File: src/rtl/reg_wb_if.sv
// Register-file write-back bundle: two result producers in, one registered
// register-file write out, plus the pending-write lookup probe.
interface reg_wb_if #(
  parameter int DEPTH = 4
);
  logic                      mem_valid;
  logic [4:0]                mem_addr;
  logic [31:0]               mem_data;
  logic                      mem_ready;
  logic                      alu_valid;
  logic [4:0]                alu_addr;
  logic [31:0]               alu_data;
  logic                      alu_ready;
  logic                      wr_en;
  logic [4:0]                wr_addr;
  logic [31:0]               wr_data;
  logic [4:0]                chk_addr;
  logic                      chk_hit;
  logic [31:0]               chk_data;
  logic [$clog2(DEPTH):0]    count;

  modport master (
    output mem_valid, mem_addr, mem_data, alu_valid, alu_addr, alu_data, chk_addr,
    input  mem_ready, alu_ready, wr_en, wr_addr, wr_data, chk_hit, chk_data, count
  );

  modport slave (
    input  mem_valid, mem_addr, mem_data, alu_valid, alu_addr, alu_data, chk_addr,
    output mem_ready, alu_ready, wr_en, wr_addr, wr_data, chk_hit, chk_data, count
  );
endinterface

File: src/rtl/reg_wb_queue.sv
// In-order write-back FIFO merging MEM and ALU results into one register-file
// write per cycle, with a youngest-match lookup over all pending writes.
module reg_wb_queue #(
  parameter int DEPTH   = 4,
  parameter int DROP_R0 = 1
) (
  input  logic     clk,
  input  logic     rst_n,
  reg_wb_if.slave  wb
);
  localparam int AW = $clog2(DEPTH);
  localparam int CW = AW + 1;

  logic [4:0]    addr_q [DEPTH];
  logic [31:0]   data_q [DEPTH];
  logic [AW-1:0] rd_ptr;
  logic [AW-1:0] wr_ptr;
  logic [CW-1:0] count_q;
  logic          wr_en_q;
  logic [4:0]    wr_addr_q;
  logic [31:0]   wr_data_q;

  logic          mem_ready_c;
  logic          alu_ready_c;
  logic          mem_push;
  logic          alu_push;
  logic          pop;
  logic [AW-1:0] alu_slot;

  // Ready looks only at registered occupancy, so a same-cycle pop never widens it.
  assign mem_ready_c = rst_n && (count_q <= CW'(DEPTH - 1));
  assign alu_ready_c = rst_n && ((count_q <= CW'(DEPTH - 2)) ||
                                 ((count_q == CW'(DEPTH - 1)) && !wb.mem_valid));

  assign mem_push = wb.mem_valid && mem_ready_c && ((DROP_R0 == 0) || (wb.mem_addr != 5'd0));
  assign alu_push = wb.alu_valid && alu_ready_c && ((DROP_R0 == 0) || (wb.alu_addr != 5'd0));
  assign pop      = (count_q != '0);
  assign alu_slot = wr_ptr + AW'(mem_push);

  always_ff @(posedge clk) begin
    if (!rst_n) begin
      rd_ptr    <= '0;
      wr_ptr    <= '0;
      count_q   <= '0;
      wr_en_q   <= 1'b0;
      wr_addr_q <= '0;
      wr_data_q <= '0;
    end else begin
      if (pop) begin
        wr_en_q   <= 1'b1;
        wr_addr_q <= addr_q[rd_ptr];
        wr_data_q <= data_q[rd_ptr];
        rd_ptr    <= rd_ptr + AW'(1);
      end else begin
        wr_en_q   <= 1'b0;
      end
      wr_ptr  <= wr_ptr + AW'(mem_push) + AW'(alu_push);
      count_q <= count_q + CW'(mem_push) + CW'(alu_push) - CW'(pop);
    end
  end

  // MEM is the older instruction, so it takes the lower slot on a dual push.
  always_ff @(posedge clk) begin
    if (mem_push) begin
      addr_q[wr_ptr] <= wb.mem_addr;
      data_q[wr_ptr] <= wb.mem_data;
    end
    if (alu_push) begin
      addr_q[alu_slot] <= wb.alu_addr;
      data_q[alu_slot] <= wb.alu_data;
    end
  end

  logic          hit_c;
  logic [31:0]   hit_data_c;
  logic [AW-1:0] idx;

  // Scan oldest to newest so the youngest match is the one left standing.
  always_comb begin
    hit_c      = 1'b0;
    hit_data_c = '0;
    idx        = '0;
    if (wb.chk_addr != 5'd0) begin
      if (wr_en_q && (wr_addr_q == wb.chk_addr)) begin
        hit_c      = 1'b1;
        hit_data_c = wr_data_q;
      end
      for (int k = 0; k < DEPTH; k++) begin
        idx = rd_ptr + AW'(k);
        if ((CW'(k) < count_q) && (addr_q[idx] == wb.chk_addr)) begin
          hit_c      = 1'b1;
          hit_data_c = data_q[idx];
        end
      end
    end
  end

  assign wb.mem_ready = mem_ready_c;
  assign wb.alu_ready = alu_ready_c;
  assign wb.wr_en     = wr_en_q;
  assign wb.wr_addr   = wr_addr_q;
  assign wb.wr_data   = wr_data_q;
  assign wb.chk_hit   = hit_c;
  assign wb.chk_data  = hit_data_c;
  assign wb.count     = count_q;
endmodule

File: src/flat_wrapper.sv
// flat-port wrapper written by rule: the top's interface ports become plain ports
module reg_wb_queue_flat 
#(
  parameter int DEPTH   = 4,
  parameter int DROP_R0 = 1
)
  (clk, rst_n, wb_mem_valid, wb_mem_addr, wb_mem_data, wb_alu_valid, wb_alu_addr, wb_alu_data, wb_chk_addr, wb_mem_ready, wb_alu_ready, wb_wr_en, wb_wr_addr, wb_wr_data, wb_chk_hit, wb_chk_data, wb_count);
  reg_wb_if #(.DEPTH(DEPTH)) wb_i ();
  input  logic clk;
  input  logic rst_n;
  input wire logic [$bits(wb_i.mem_valid)-1:0] wb_mem_valid;
  input wire logic [$bits(wb_i.mem_addr)-1:0] wb_mem_addr;
  input wire logic [$bits(wb_i.mem_data)-1:0] wb_mem_data;
  input wire logic [$bits(wb_i.alu_valid)-1:0] wb_alu_valid;
  input wire logic [$bits(wb_i.alu_addr)-1:0] wb_alu_addr;
  input wire logic [$bits(wb_i.alu_data)-1:0] wb_alu_data;
  input wire logic [$bits(wb_i.chk_addr)-1:0] wb_chk_addr;
  output wire logic [$bits(wb_i.mem_ready)-1:0] wb_mem_ready;
  output wire logic [$bits(wb_i.alu_ready)-1:0] wb_alu_ready;
  output wire logic [$bits(wb_i.wr_en)-1:0] wb_wr_en;
  output wire logic [$bits(wb_i.wr_addr)-1:0] wb_wr_addr;
  output wire logic [$bits(wb_i.wr_data)-1:0] wb_wr_data;
  output wire logic [$bits(wb_i.chk_hit)-1:0] wb_chk_hit;
  output wire logic [$bits(wb_i.chk_data)-1:0] wb_chk_data;
  output wire logic [$bits(wb_i.count)-1:0] wb_count;
  assign wb_i.mem_valid = wb_mem_valid;
  assign wb_i.mem_addr = wb_mem_addr;
  assign wb_i.mem_data = wb_mem_data;
  assign wb_i.alu_valid = wb_alu_valid;
  assign wb_i.alu_addr = wb_alu_addr;
  assign wb_i.alu_data = wb_alu_data;
  assign wb_i.chk_addr = wb_chk_addr;
  assign wb_mem_ready = wb_i.mem_ready;
  assign wb_alu_ready = wb_i.alu_ready;
  assign wb_wr_en = wb_i.wr_en;
  assign wb_wr_addr = wb_i.wr_addr;
  assign wb_wr_data = wb_i.wr_data;
  assign wb_chk_hit = wb_i.chk_hit;
  assign wb_chk_data = wb_i.chk_data;
  assign wb_count = wb_i.count;
  reg_wb_queue #(.DEPTH(DEPTH), .DROP_R0(DROP_R0)) u_core (.clk(clk), .rst_n(rst_n), .wb(wb_i));
endmodule
File: config.mk
export PLATFORM = ihp-sg13g2
export DESIGN_NAME = reg_wb_queue_flat
export DESIGN_NICKNAME = d
export VERILOG_FILES = /design/src/rtl/reg_wb_if.sv /design/src/rtl/reg_wb_queue.sv /design/src/flat_wrapper.sv
export SDC_FILE = /design/constraint.sdc
export NUM_CORES = 1
export LEC_CHECK = 0
export BUFFER_PORTS_ARGS = -buffer_cell sg13g2_buf_2
export CORE_AREA = 20 20 233 288
export DETAILED_ROUTE_END_ITERATION = 10
export DIE_AREA = 0 0 253 308
export GPL_ROUTABILITY_DRIVEN = 0
export PLACE_DENSITY = 0.7
export SLEW_MARGIN = 20
export SYNTH_ARGS = -nofsm -noshare
export SYNTH_HDL_FRONTEND = slang
export SYNTH_SLANG_ARGS = --single-unit
File: constraint.sdc
create_clock -name clk -period 1.5 [get_ports clk]
set_input_delay 0.15 -clock clk [delete_from_list [all_inputs] [get_ports clk]]
set_output_delay 0.15 -clock clk [all_outputs]
set_load 0.02 [all_outputs]
# --- Word level (Yosys, flattened, before mapping) ---
# Memories as Yosys holds them, arrays and structs flattened. A register that Yosys moved wholly into a read port is not among the register bits.
# Cells that the tools add are included.
classes:
  n_reduce_logical: 18
  eq_ne: 6
  n_mux: 21
  addsub: 8
  order_cmp: 6
ops:
  columns: ["operator", "count"]
  rows:
  - ["$mux W32", 6]
  - ["$eq A5 B5 Y1", 5]
  - ["$reduce_bool A5 Y1", 3]
  - ["$logic_and A1 B1 Y1", 12]
  - ["$mux W1", 11]
  - ["$mux W2", 4]
  - ["$add A3 B1 Y3", 2]
  - ["$le A3 B2 Y1 const B", 2]
  - ["$lt A1 B3 Y1 const A", 2]
  - ["$lt A2 B3 Y1 const A", 2]
  - ["$add A2 B1 Y2", 2]
  - ["$add A2 B2 Y2 const B", 2]
  - ["$eq A3 B2 Y1 const B", 1]
  - ["$reduce_bool A3 Y1", 1]
  - ["$sub A3 B1 Y3", 1]
  - ["$add A2 B1 Y2 const B", 1]
  - ["$logic_not A1 Y1", 1]
  - ["$logic_or A1 B1 Y1", 1]
word_totals:
  word_cells: 67
  inputBits: 83
  ram_bits: 148
  regBits: 45
  output_inout_bits: 76
  memories: 2
memory_table:
  columns: ["memory", "words", "word_bits", "rd", "rd_clocked_by_memory_dff", "wr", "line_no", "text"]
  rows:
  - ["u_core.data_q", 4, 32, 4, 1, 2, "reg_wb_queue.sv:15", "logic [31:0] data_q [DEPTH];"]
  - ["u_core.addr_q", 4, 5, 4, 1, 2, "reg_wb_queue.sv:14", "logic [4:0] addr_q [DEPTH];"]

# --- Depth between registers and ports, before layout ---
# Gate-level depths: netlist of the first run.
logic_depth:
  ltp_word: 8
  ltp_mapped: 13
  ltp_nobuf: 7

# --- Least setup slack after synthesis of the first run ---
# OpenSTA, ideal clock, no wires.
synth_path:
  path_type: "register -> output"
  from: "register with a tool-made name"
  to: "output port wb_chk_data[1]"
  path_slack_ns: -0.088
  path_stages_with_launch: 12
  t_arrival_ns: 1.438
  t_required_ns: 1.350
  cell_sequence: "dfrbpq_1 -> buf_16 -> mux4_1 -> xnor2_1 -> and4_1 -> buf_8 -> a21oi_2 -> buf_8 -> buf_16 -> a221oi_1 -> nand2b_1 -> o21ai_1"
synth_rtl:
  columns: ["item", "line_no", "text"]
  rows:
  - ["to (decl)", "flat_wrapper.sv:24", "output wire logic [$bits(wb_i.chk_data)-1:0] wb_chk_data;"]

# --- Worst setup path after layout of the first run ---
layout_path:
  from: "register u_core.rd_ptr[0]"
  to: "output port wb_chk_data[16]"
layout_via:
  elab_chain_len: 8
layout_lines:
  columns: ["item", "line_no", "text"]
  rows:
  - ["from (decl)", "reg_wb_queue.sv:16", "logic [AW-1:0] rd_ptr;"]
  - ["from (signal assigned)", "reg_wb_queue.sv:53", "rd_ptr <= rd_ptr + AW'(1);"]
  - ["$add A2 B1 Y2", "reg_wb_queue.sv:89", "idx = rd_ptr + AW'(k);"]
  - ["$mem_v2 Z4 W5", null, null]
  - ["$eq A5 B5 Y1", "reg_wb_queue.sv:90", "if ((CW'(k) < count_q) && (addr_q[idx] == wb.chk_addr)) begin"]
  - ["$logic_and A1 B1 Y1", "reg_wb_queue.sv:90", null]
  - ["$mux W32 (2 in series)", "reg_wb_queue.sv:90", null]
  - ["$mux W32 (*)", "reg_wb_queue.sv:90", null]
  - ["$mux W32 (*)", "reg_wb_queue.sv:83", "if (wb.chk_addr != 5'd0) begin"]
# Every way passes the cells marked *; elsewhere a longest branch is shown, timed or not.

==> results, run 1 <==
- The setup violation total in the final timing report is 33.
- In the final layout, the share of cells above drive strength 1 is 20.9%.
- Clock tree synthesis found a total of slightly below 200 sinks.
- The worst ir drop on vdd is approximately 11,000 uV.
- The final standard cell count with taps included and fillers excluded is 2,083.
- Dividing the detail-routed wire length by the instance count gives 31.5 um.
- The post-placement cell count is between 1,500 and 2,000.
- Relative to the synthesized area, the layout overhead comes to 26.3%.
- The number of max-fanout violations in the final report is 1.
- Entering global routing, the biggest net connects 17 pins.
- Across the placement rows, the number of tap cells is 0.
- The final period demand of the worst path is 2240 ps.
- The count of final max-slew check failures is 0.
- The core region is 56,300 sq um.
- The final clock period utilization by the worst path is 149%.
- The run finished, with violations left.
- The TritonCTS clock tree is done.
- The die width is 253 um.
- The worst hold-check path type is input port to flop.
- Per report_power, the clock group accounts for 22.4% of the total.
- The final count of hold timing violations was 0.
- After detailed routing, the number of remaining DRC violations is 0.
- The startpoint type of the worst setup path is a flop.
- Once the floorplan was initialized, standard cells occupied 47.5% of the core.
- The cell area power density is about 640 nW/um^2.
- The repair_antennas step left the layout with diodes totalling 0.
- The critical path data arrival time is 2090 ps.
- The slew at the pin closest to its max-slew limit is 353 ps.
- The switching portion of total power is 25.9%.
- For this block, the initial DRC count from the detailed router was 1,062.
- The via count of the first global-routing pass is 13,200.
- A synthesized cell averages around 17 sq um.
- The tool flagged a number of max-cap violations equal to 0.
- Combinational cells account for 27.2% of the total power.
- The floorplan step defined a die boundary enclosing just under 80,000 sq um.
- For this design the top-level I/O count stands at 159.
- The count of mapped cells out of synthesis is 1,541.
- In the routed layout, each cell is associated on average with a via count of approximately 6.6.
- The routed layout has 13,700 vias.
- The clock slew at the register clock pins of the worst setup and hold paths is 30 ps.
- STA puts the critical path data required time at ~1400 ps.
- Static timing analysis puts the maximum clock frequency at 446 MHz.
- The setup slack after layout is -740 ps.
- The post-route antenna net violation count is 0.
- The number of antenna violations at the first check in global routing is 0.
- Summed over all nets, the switching power comes to 5.62 mW.
- The part of the power in registers is 50.3%.
- The H-tree depth reported by CTS is 5.
- Summed over all layers, the global routing overflow is 0.
- The finished cells cover 33,800 sq um.
- Setup repair after global routing could not meet its margin everywhere.
- The standard-cell row count is 70.
- The distinct cell type count of the synthesized netlist is 37.
- In this run the tightest slew margin relative to its limit is 85.9%.
- For this run, the number of Yosys warnings is 1.
- The summed instance area of the synthesized netlist is between 20,000 and 30,000 sq um.
- The setup clock skew after layout is 8.96 ps.
- The internal cell power is about 16 mW.
- The worst setup path is captured at an output pin.
- Counting flops and latches in the post-synthesis netlist gives 195.
- The die boundary height is ~310 um.
- Setup total negative slack on the finished layout was measured at -22,420 ps.
- Across every metal layer, demand over resource in global routing totals 10.7%.
- The half-perimeter wire length after placement is 50,000 um.
- The leakage component of the power is 1700 nW.
- The first detailed-routing pass took 5 iterations.
- After filler insertion, the fill cell instance count of the layout stands at 2,790.
- Buffers inserted during clock tree synthesis total 49.
- Of all nets on the critical path, the largest fanout is 8.
- In this run the tool buffered the top-level ports with 158 buffer cells.
- The leading register cell type out of synthesis is dfrbpq_1.
- Sequential elements use a little over a third of the synthesized area.
- The clock root buffer master is buf_8.
- The setup path with the least slack is of type flop to output pin.
- The total placed instance area is 29,800 sq um.
- The post-layout net count is between 2,000 and 2,500.
- After detailed routing, the total wire length is 65,600 um.
- The first global-routing pass estimated about 97,000 um of wire.
- The buffer depth of the longest clock path is 3.
- The final reports fail on fanout limit, setup timing.
- The clock network latency to the later pin of the worst-skew pair is 380 ps.
-- worst paths after layout --
path              cells past startpoint  slack, ps                   end                  from
setup / recovery                     13       -740       wb_chk_data[16]      u_core.rd_ptr[0]
hold / removal                        3         30   u_core.data_q[0][6]        wb_mem_data[6]
setup reg to reg                     10         20   u_core.data_q[0][2]    u_core.wb.count[2]
hold reg to reg                       2        310  u_core.wb.wr_data[6]  u_core.wb.wr_data[6]
-- cell families (layout without fill, tap and decap cells) --
kind of cell,Yosys count,after routing,synth area share [%]
mux,147,147,20.9
xor+xnor,31,31,1.68
compound gates,410,410,15.8
other cells,1,195,0.0272
simple gates,373,373,11.6
flops,195,195,35.7
buf+inv,384,732,14.2
-- power groups by stage --
stage          clock [mW]  sequential [mW]  combinational (mW)
2_1_floorplan           0             9.72                5.50
3_3_place_gp            0             10.7                5.35
3_5_place_dp            0             10.9                5.49
4_1_cts              4.89             10.9                5.66
5_1_grt              5.11             11.1                6.34
6_report             4.86             10.9                5.90
-- metrics by stage --
step / total power [mW] / hold WS, ps / utilization (%) / setup slack [ps]
floorplan: 15.2 / 273 / - / -57.1
global placement: 16.1 / 298 / 53.0 / -395
detailed placement: 16.4 / 303 / 53.0 / -419
CTS: 21.4 / 1.33 / 58.2 / -811
global route: 22.6 / 8.28 / 60.0 / -883
finish: 21.7 / 34.8 / 60.0 / -740
-- critical path: stages, from the launching register on --
cell and delay (ps):
dfrbpq_2 210, buf_8 100, buf_1 80, mux4_1 130
xnor2_1 80, nand4_1 220, nor3_2 160, buf_8 140
buf_16 90, buf_16 70, a221oi_1 40, nand2b_1 110
o21ai_1 130, buf_2 140
-- layer usage --
layer | GRT usage, % | vias up | wire (um)
Metal2 | 28.8 | 6407 | 34600
Metal4 | 0.801 | 4 | 4700
Metal1 | - | 6636 | -
Metal3 | 15.1 | 628 | 26200
Metal5 | 0 | - | 51
-- registers in the layout, summed over array words and instances (netlist names), named ones only --
register and cells:
u_core.data_q 128, u_core.wb.wr_data 32, u_core.addr_q 20, u_core.wb.wr_addr 5
u_core.wb.count 3, u_core.rd_ptr 2, u_core.wr_ptr 2, u_core.wb.wr_en 1
-- layout by cell type, fill, tap and decap left out, types with 38 or more instances in the layout --
cell type and count:
a21oi_1 41, a22oi_1 180, buf_1 202, buf_16 38
buf_2 228, buf_8 100, dfrbpq_1 190, dlygate4sd3_1 63
inv_1 84, mux4_1 146, nand2_1 161, nand2b_1 99
nor2_1 45, o21ai_1 150, tiehi 195
-- synth_stat cells, drive strengths merged, types with 2 or more instances --
cell / count / area (sq um)
or2: 3 / 27.2
mux4: 146 / 5560
o21ai: 150 / 1360
nor2b: 5 / 49.0
dfrbpq: 195 / 9550
a21o: 2 / 25.4
nand4: 3 / 32.7
buf: 303 / 3360
xnor2: 19 / 276
inv: 81 / 441
nand2b: 100 / 913
nand2: 191 / 1460
nor2: 48 / 359
a221oi: 33 / 479
a21oi: 45 / 414
nand3b: 2 / 25.4
nor4: 2 / 21.8
nand3: 5 / 45.4
xor2: 12 / 174
nor3: 10 / 120
a22oi: 180 / 1950
-- final cells by class --
| type | count | area [sq um] | share of cell area, % |
|---|---|---|---|
| timing repair buffer | 598 | 7380 | 21.9 |
| sequential | 195 | 9560 | 28.3 |
| clock inverter | 3 | 16.3 | 0.0484 |
| inverter | 81 | 441 | 1.31 |
| clock buffer | 50 | 1510 | 4.48 |
| tie | 195 | 1420 | 4.19 |
| multi-input combinational | 961 | 13400 | 39.8 |
-- timing repair --
action,in CTS,in global routing
endpoints found under the hold margin,83,2
setup endpoints to repair,87,175
resized for setup,41,92
setup buffers,10,28
hold buffers,61,2
pin swaps,28,36
Note: power is estimated with default switching activity, not from simulation.
==> run 2: changes to the inputs <==
- CORE_AREA: 20 20 233 288 -> 20 20 304 222
- DIE_AREA: 0 0 253 308 -> 0 0 324 242
==> run 2 against run 1 <==
Effect of this change: the run still ends with fanout limit, setup timing unresolved; die area grew 0.62%; combinational power up 3.9%; design area up 2.3%; largest cell class unchanged; largest power group unchanged; highest routed layer unchanged.
==> results, run 2 (same netlist as run 1, synthesis figures left out) <==
- The flow ran to the end, but the final reports show violations.
- The checks that failed: fanout limit, setup timing.
- The register with the most flip-flops in the layout has 128 of them.
- The most common library cell in the layout ignoring fill and taps is buf_1.
- The area of the die is 78,400 sq um.
- After global routing the overflow that remains totals 0.
- For this run, the top clock speed supported by timing is between 400 and 500 MHz.
- In the layout the commonest cells are 222 x buf_1, 211 x buf_2, 195 x tiehi.
- The post-detailed-route via-to-cell ratio is 6.54.
- The cell area power density is 691 nW/um^2.
- Once placement finished, the instance area stood at 30,100 sq um.
- The global-route wire length before repair is 97,500 um.
- VDD sags by at most 9520 uV.
- The analysis attributes to cell leakage a power of between 1500 and 2000 nW.
- The count of input and output buffers is 158.
- The wire length after detailed routing is 67,700 um.
- For this run, design rule violations remaining after detail routing come to 0.
- At the later pin of the worst-skew pair, clock insertion delay measures ~300 ps.
- The cell area after layout is roughly 35,000 sq um.
- The share of the core filled with cells in the final layout is 61.9%.
- The area inside the core boundary is 55,800 sq um.
- For this configuration, the core starts out at a cell density of 47.9%.
- The repair_antennas step left the layout with diodes totalling 0.
- The well tap count is 0.
- The floorplan has 52 rows.
- The sink count of the clock tree is 195.
- Clock skew on the completed layout was measured at 4.48 ps.
- The number of max-fanout violations in the final report came to 1.
- The setup slack after layout is -656 ps.
- The critical path is of the flop to output pin type.
- The H-tree was split into 5 levels.
- The largest net degree at the start of global routing is 17.
- The max-cap violation count is 0.
- The setup violation total in the final timing report is 68.
- In the final design database the tool counted ~2,100 nets.
- The first-iteration detailed-routing DRC count is 950.
- The total routing usage reported by global routing is between 10% and 20%.
- The number of antenna violations at the first check in global routing was 0.
- For the pin with the worst max-slew slack, the measured transition is around 380 ps.
- The buffer depth of the longest clock path is 3.
- The die width is about 320 um.
- The area occupied by registers is 9560 sq um.
- The final count of hold timing violations is 0.
- The filler cell count in the final layout is 2,700.
- The fraction of final layout cells sized beyond drive strength 1 is 23.9%.
- Setup repair after global routing could not meet its margin everywhere.
- After layout, the worst path uses 144% of the clock period.
- Summing all multi-input logic gate instances after layout gives 13,600 sq um.
- In this run the tightest slew margin relative to its limit is between 80 and 90%.
- The routed wirelength normalized by instance count is 33.0 um.
- Data on the critical path arrives at its endpoint at 2010 ps.
- Data on the critical path is required at its endpoint by 1350 ps.
- The register ranked first by flip-flop count is u_core.data_q.
- The length of the first detailed-routing pass in iterations is 5.
- Compared with the post-synthesis result, the final layout area differs by 29.2%.
- The maximum fanout encountered on the critical timing path is 8.
- The top-level I/O count is 159.
- Detailed placement ended at an HPWL of around 51,000 um.
- The count of final max-slew check failures is 0.
- STA classifies the critical path endpoint as an output pin.
- The number of CTS-inserted buffers is between 40 and 50.
- The worst hold-check path type is input port to flop.
- The post-route antenna net violation count is 0.
- The clock slew at the register clock pins of the worst setup and hold paths is 20 ps.
- Subtracting the final worst setup slack from the clock period gives 2160 ps.
- The die boundary height is 242 um.
- Detailed routing inserted a total of 13,400 vias.
- The worst setup path is launched from a flop.
- TritonCTS built the clock tree.
- The tree is rooted in a buf_16.
- The via count of the first global-routing pass came to around 13,000.
-- run 2: changes by cell type in the layout (fill, tap and decap cells not counted), moves of 8 or more --
cell           delta
buf_2            -17
buf_8             -8
buf_1            +20
dlygate4sd3_1    -63
nand2_2          +38
buf_16           +41
nand2_1          -38
-- run 2: worst paths after layout --
check | start | slack, ps | cells after the start | endpoint
setup / recovery | u_core.rd_ptr[0] | -660 | 13 | wb_chk_data[10]
setup reg to reg | u_core.wb.count[2] | -40 | 11 | u_core.data_q[3][16]
hold reg to reg | u_core.wb.wr_data[2] | 300 | 2 | u_core.wb.wr_data[2]
hold / removal | wb_mem_data[20] | 70 | 3 | u_core.data_q[2][20]
-- run 2: worst max-delay path: stages, from the launching register on --
cell and delay, ps:
dfrbpq_2 210, buf_8 100, buf_8 70, mux4_1 230, xnor2_1 90, nand4_1 100, or3_1 200, nor3_2 150
buf_2 130, buf_8 80, buf_16 70, a22oi_1 80, o21ai_1 60, buf_2 130
-- run 2: stage by stage --
stage,cells,hold WS (ps),TNS (ps),power (mW),worst slack (ps)
after detailed placement,1941,304,-19830,16.5,-376
after floorplan,1735,273,-1710,15.2,-57.1
after global placement,1941,302,-17710,16.2,-345
after CTS,2010,34.0,-21050,23.4,-675
final,2054,73.9,-20900,23.9,-656
after global routing,2054,47.7,-34140,24.7,-785
-- run 2: final cells by class --
| cell class | instances | share of cell area [%] |
|---|---|---|
| multi-input cells | 961 | 39.4 |
| flip-flops and latches | 195 | 27.7 |
| repair buffers | 569 | 21.0 |
| clock buffers | 50 | 6.46 |
| tie cells | 195 | 4.10 |
| inverters | 81 | 1.28 |
| clock inverters | 3 | 0.0473 |
-- run 2: repair_timing --
item	4_1_cts	5_1_grt
setup buffers	16	46
resized for setup	62	155
gates cloned	0	0
pin swaps	30	72
hold buffers	0	0
endpoints found under the setup margin	137	211
-- run 2: power breakdown --
group | switching [mW] | internal (mW)
logic | 2.56 | 3.57
clock network | 1.98 | 4.75
registers | 1.58 | 9.43
total | 6.12 | 17.7
-- run 2: routing by layer --
metal	wire length, um	up-vias	global-route usage [%]	share of wire, %
Metal1	-	6606	-	-
Metal2	33200	6252	25.3	49
Metal3	30800	561	18.0	45
Metal4	3540	13	0.315	5.2
Metal5	130	-	0	0.19
==> run 3: changes to the inputs <==
- GPL_TIMING_DRIVEN: default -> 1
- PLACE_DENSITY: 0.7 -> 0.67
- clock period: 1.5 -> 2.35 ns (I/O delays scaled with it)
==> run 3 against run 2 <==
Effect of this change: the flow finishes with violations (fanout limit); critical path depth is the same; first-iteration DRC count shrank 12%; routed wire length shrank 3.9%; clock skew about the same; clock power shrank 36%; global-route usage down 0.15 points; largest cell class unchanged.
==> results, run 3 (same netlist as run 1, synthesis figures left out) <==
- The later pin in the worst-skew pair is clocked with a latency of roughly 290 ps.
- The worst setup path is launched from a flop.
- Clock tree synthesis selected as its root buffer the cell buf_16.
- The H-tree was split into 5 levels.
- The number of buffers and inverters on the critical path is 6.
- The leakage component of the power is roughly 1800 nW.
- The area of the die is 78,400 sq um.
- The worst pin sits at a relative slew slack of 81.9%.
- The filler cell count in the final layout is 3,047.
- On the final layout, the worst clock skew is 4.89 ps.
- Setup violations remaining at the end of the flow were counted as 0.
- STA puts the critical path data required time at approximately 2100 ps.
- In this run, CTS created clock tree buffers numbering 49.
- In this run the remaining antenna-violating nets after routing total 0.
- After detailed routing, the number of vias per cell comes to 6.69.
- The highest metal layer with signal wires is Metal5.
- The run finished, with violations left.
- CTS saw 195 sinks.
- The die boundary height is 242 um.
- Summed over all nets, wire length on Metal4 after detailed routing comes to approximately 1800 um.
- The number of max-fanout violations in the final report is 1.
- Global routing used a little over a tenth of the available tracks.
- During I/O placement, the number of pins put on the boundary was 159.
- Along the worst path, the maximum fanout reaches 7.
- The first global-routing pass estimated 96,100 um of wire.
- The cts-stage hold buffer count is 0.
- In the routed design, unresolved DRC markers number 0.
- The register with the most flip-flops in the final layout is u_core.data_q.
- VDD sags by at most 13,100 uV.
- The initial standard-cell utilization of the core is 47.9%.
- The cell area power density is about 480 nW/um^2.
- The worst register-to-register path has a depth of 9.
- The number of antenna violations at the first check in global routing is 0.
- For this block, the routed nets add up to 65,000 um of wire.
- The worst setup path category is flop to output pin.
- The number of logic stages on the critical path including buffering is 13.
- Global routing finished with a remaining overflow of 0.
- The well tap count is 0.
- The critical path data arrival time is ~2100 ps.
- The routed design could run at a clock period as short as 2320 ps.
- The count of input and output buffers is 158.
- The critical path goes through buf_8 -> buf_8 -> mux4_1 -> xnor2_1 -> nand4_1 -> nor3_2 -> buf_1 -> nor3_2 -> buf_8 -> buf_2 -> a22oi_1 -> o21ai_1 -> buf_2.
- Setup repair after global routing could not meet its margin everywhere.
- The worst hold-check path type is input port to flop.
- The first detailed-routing pass took 4 iterations.
- The library cell used most frequently in the layout, excluding fill and tap cells, is buf_2.
- The buffer depth of the longest clock path is 3.
- The multi-input gate area in the final layout is 13,400 sq um.
- The first-iteration detailed-routing DRC count is between 800 and 900.
- Detailed placement ended at an HPWL of around 50,000 um.
- The largest delay contributor family on the critical path is buffers and inverters.
- At the end of the flow, the number of nets in the layout was 1,950.
- The slew at the pin closest to its max-slew limit is 453 ps.
- The Metal3 wirelength from detailed routing is between 30,000 and 40,000 um.
- The via count of the first global-routing pass came to 12,800.
- The post-route total power is roughly 15 mW.
- The relative area change from synthesis to final layout is 15.0%.
- The number of flip-flops under the largest register name is between 100 and 150.
- The highest-delay cell along the critical path is mux4_1.
- Timing would allow up to 430 MHz.
- The checks that failed: fanout limit.
- Dividing the detail-routed wire length by the instance count gives 34.8 um.
- The finished cells cover about 31,000 sq um.
- The final antenna diode count is 0.
- The worst hold path passes through 3 cells.
- In the final layout, the share of cells above drive strength 1 is 17.6%.
- The area inside the core boundary is about 56,000 sq um.
- The die width is 324 um.
- Hold is met by between 150 and 200 ps.
- Counting stages on the worst path, the most repeated cell is buf_8.
- The kind of capture point of the worst setup path is an output pin.
- The tool flagged a number of max-cap violations equal to 0.
- The final count of hold timing violations was 0.
- The routed via count is 12,500.
- The final clock period utilization by the worst path is between 90 and 100%.
- The Metal2 wire length is 31,100 um.
- In the layout the commonest cells are 203 x buf_2, 195 x tiehi, 191 x dfrbpq_1.
- Once placement finished, the instance area stood at roughly 28,000 sq um.
- The count of final max-slew check failures was 0.
- Registers take 9560 sq um.
- The clock slew at the register clock pins of the worst setup and hold paths is ~20 ps.
- The standard-cell row count is 52.
- The largest net degree at the start of global routing is 17.
- The delay of the slowest cell on the worst path is between 200 and 250 ps.
- The TritonCTS clock tree is done.
run 3: power by group:
part	internal (mW)	switching [mW]
Combinational	1.89	1.44
Sequential	6.02	0.989
Clock	3.03	1.26
Total	10.9	3.70
run 3: repair_timing:
item,CTS,global route
setup buffers,15,12
pin swaps,5,24
resized for setup,40,45
endpoints found under the setup margin,32,30
run 3: cell type report:
cell class                      count  area share (%)
Inverter                           81            1.43
Clock inverter                      3          0.0531
Tie cell                          195            4.60
Multi-Input combinational cell    961            43.5
Sequential cell                   195            31.1
Timing Repair Buffer              384            12.0
Clock buffer                       49            7.23
run 3: final timing paths:
kind	to	from	slack, ps
worst max-delay path	wb_chk_data[31]	u_core.rd_ptr[0]	30
worst max register to register	u_core.data_q[0][15]	u_core.wb.count[2]	390
worst min-delay path	u_core.data_q[2][11]	wb_mem_data[11]	160
worst min register to register	u_core.data_q[1][15]	u_core.data_q[1][15]	310
run 3: worst reg2reg max path: cells and delay by family, from the launching register on:
family          cells  stage delay (ps)
simple gates        3              520
compound gates      4              540
buf+inv             2              560
flops               1              190
run 3: per-stage QoR:
stage	setup slack [ps]	setup TNS [ps]	cells	utilization [%]
2_1_floorplan	677	0	1735	-
3_3_place_gp	94.4	0	1789	49.9
3_5_place_dp	8.97	0	1789	49.9
4_1_cts	-13.1	-13.1	1856	54.5
5_1_grt	-123	-1850	1868	55.1
6_report	26.2	0	1868	55.1
run 3: metal layers:
| metal | track usage, % | vias to the layer above |
|---|---|---|
| Metal4 | 0.0276 | 10 |
| Metal5 | 0.0691 | - |
| Metal1 | - | 6209 |
| Metal3 | 18.8 | 323 |
| Metal2 | 23.8 | 5960 |
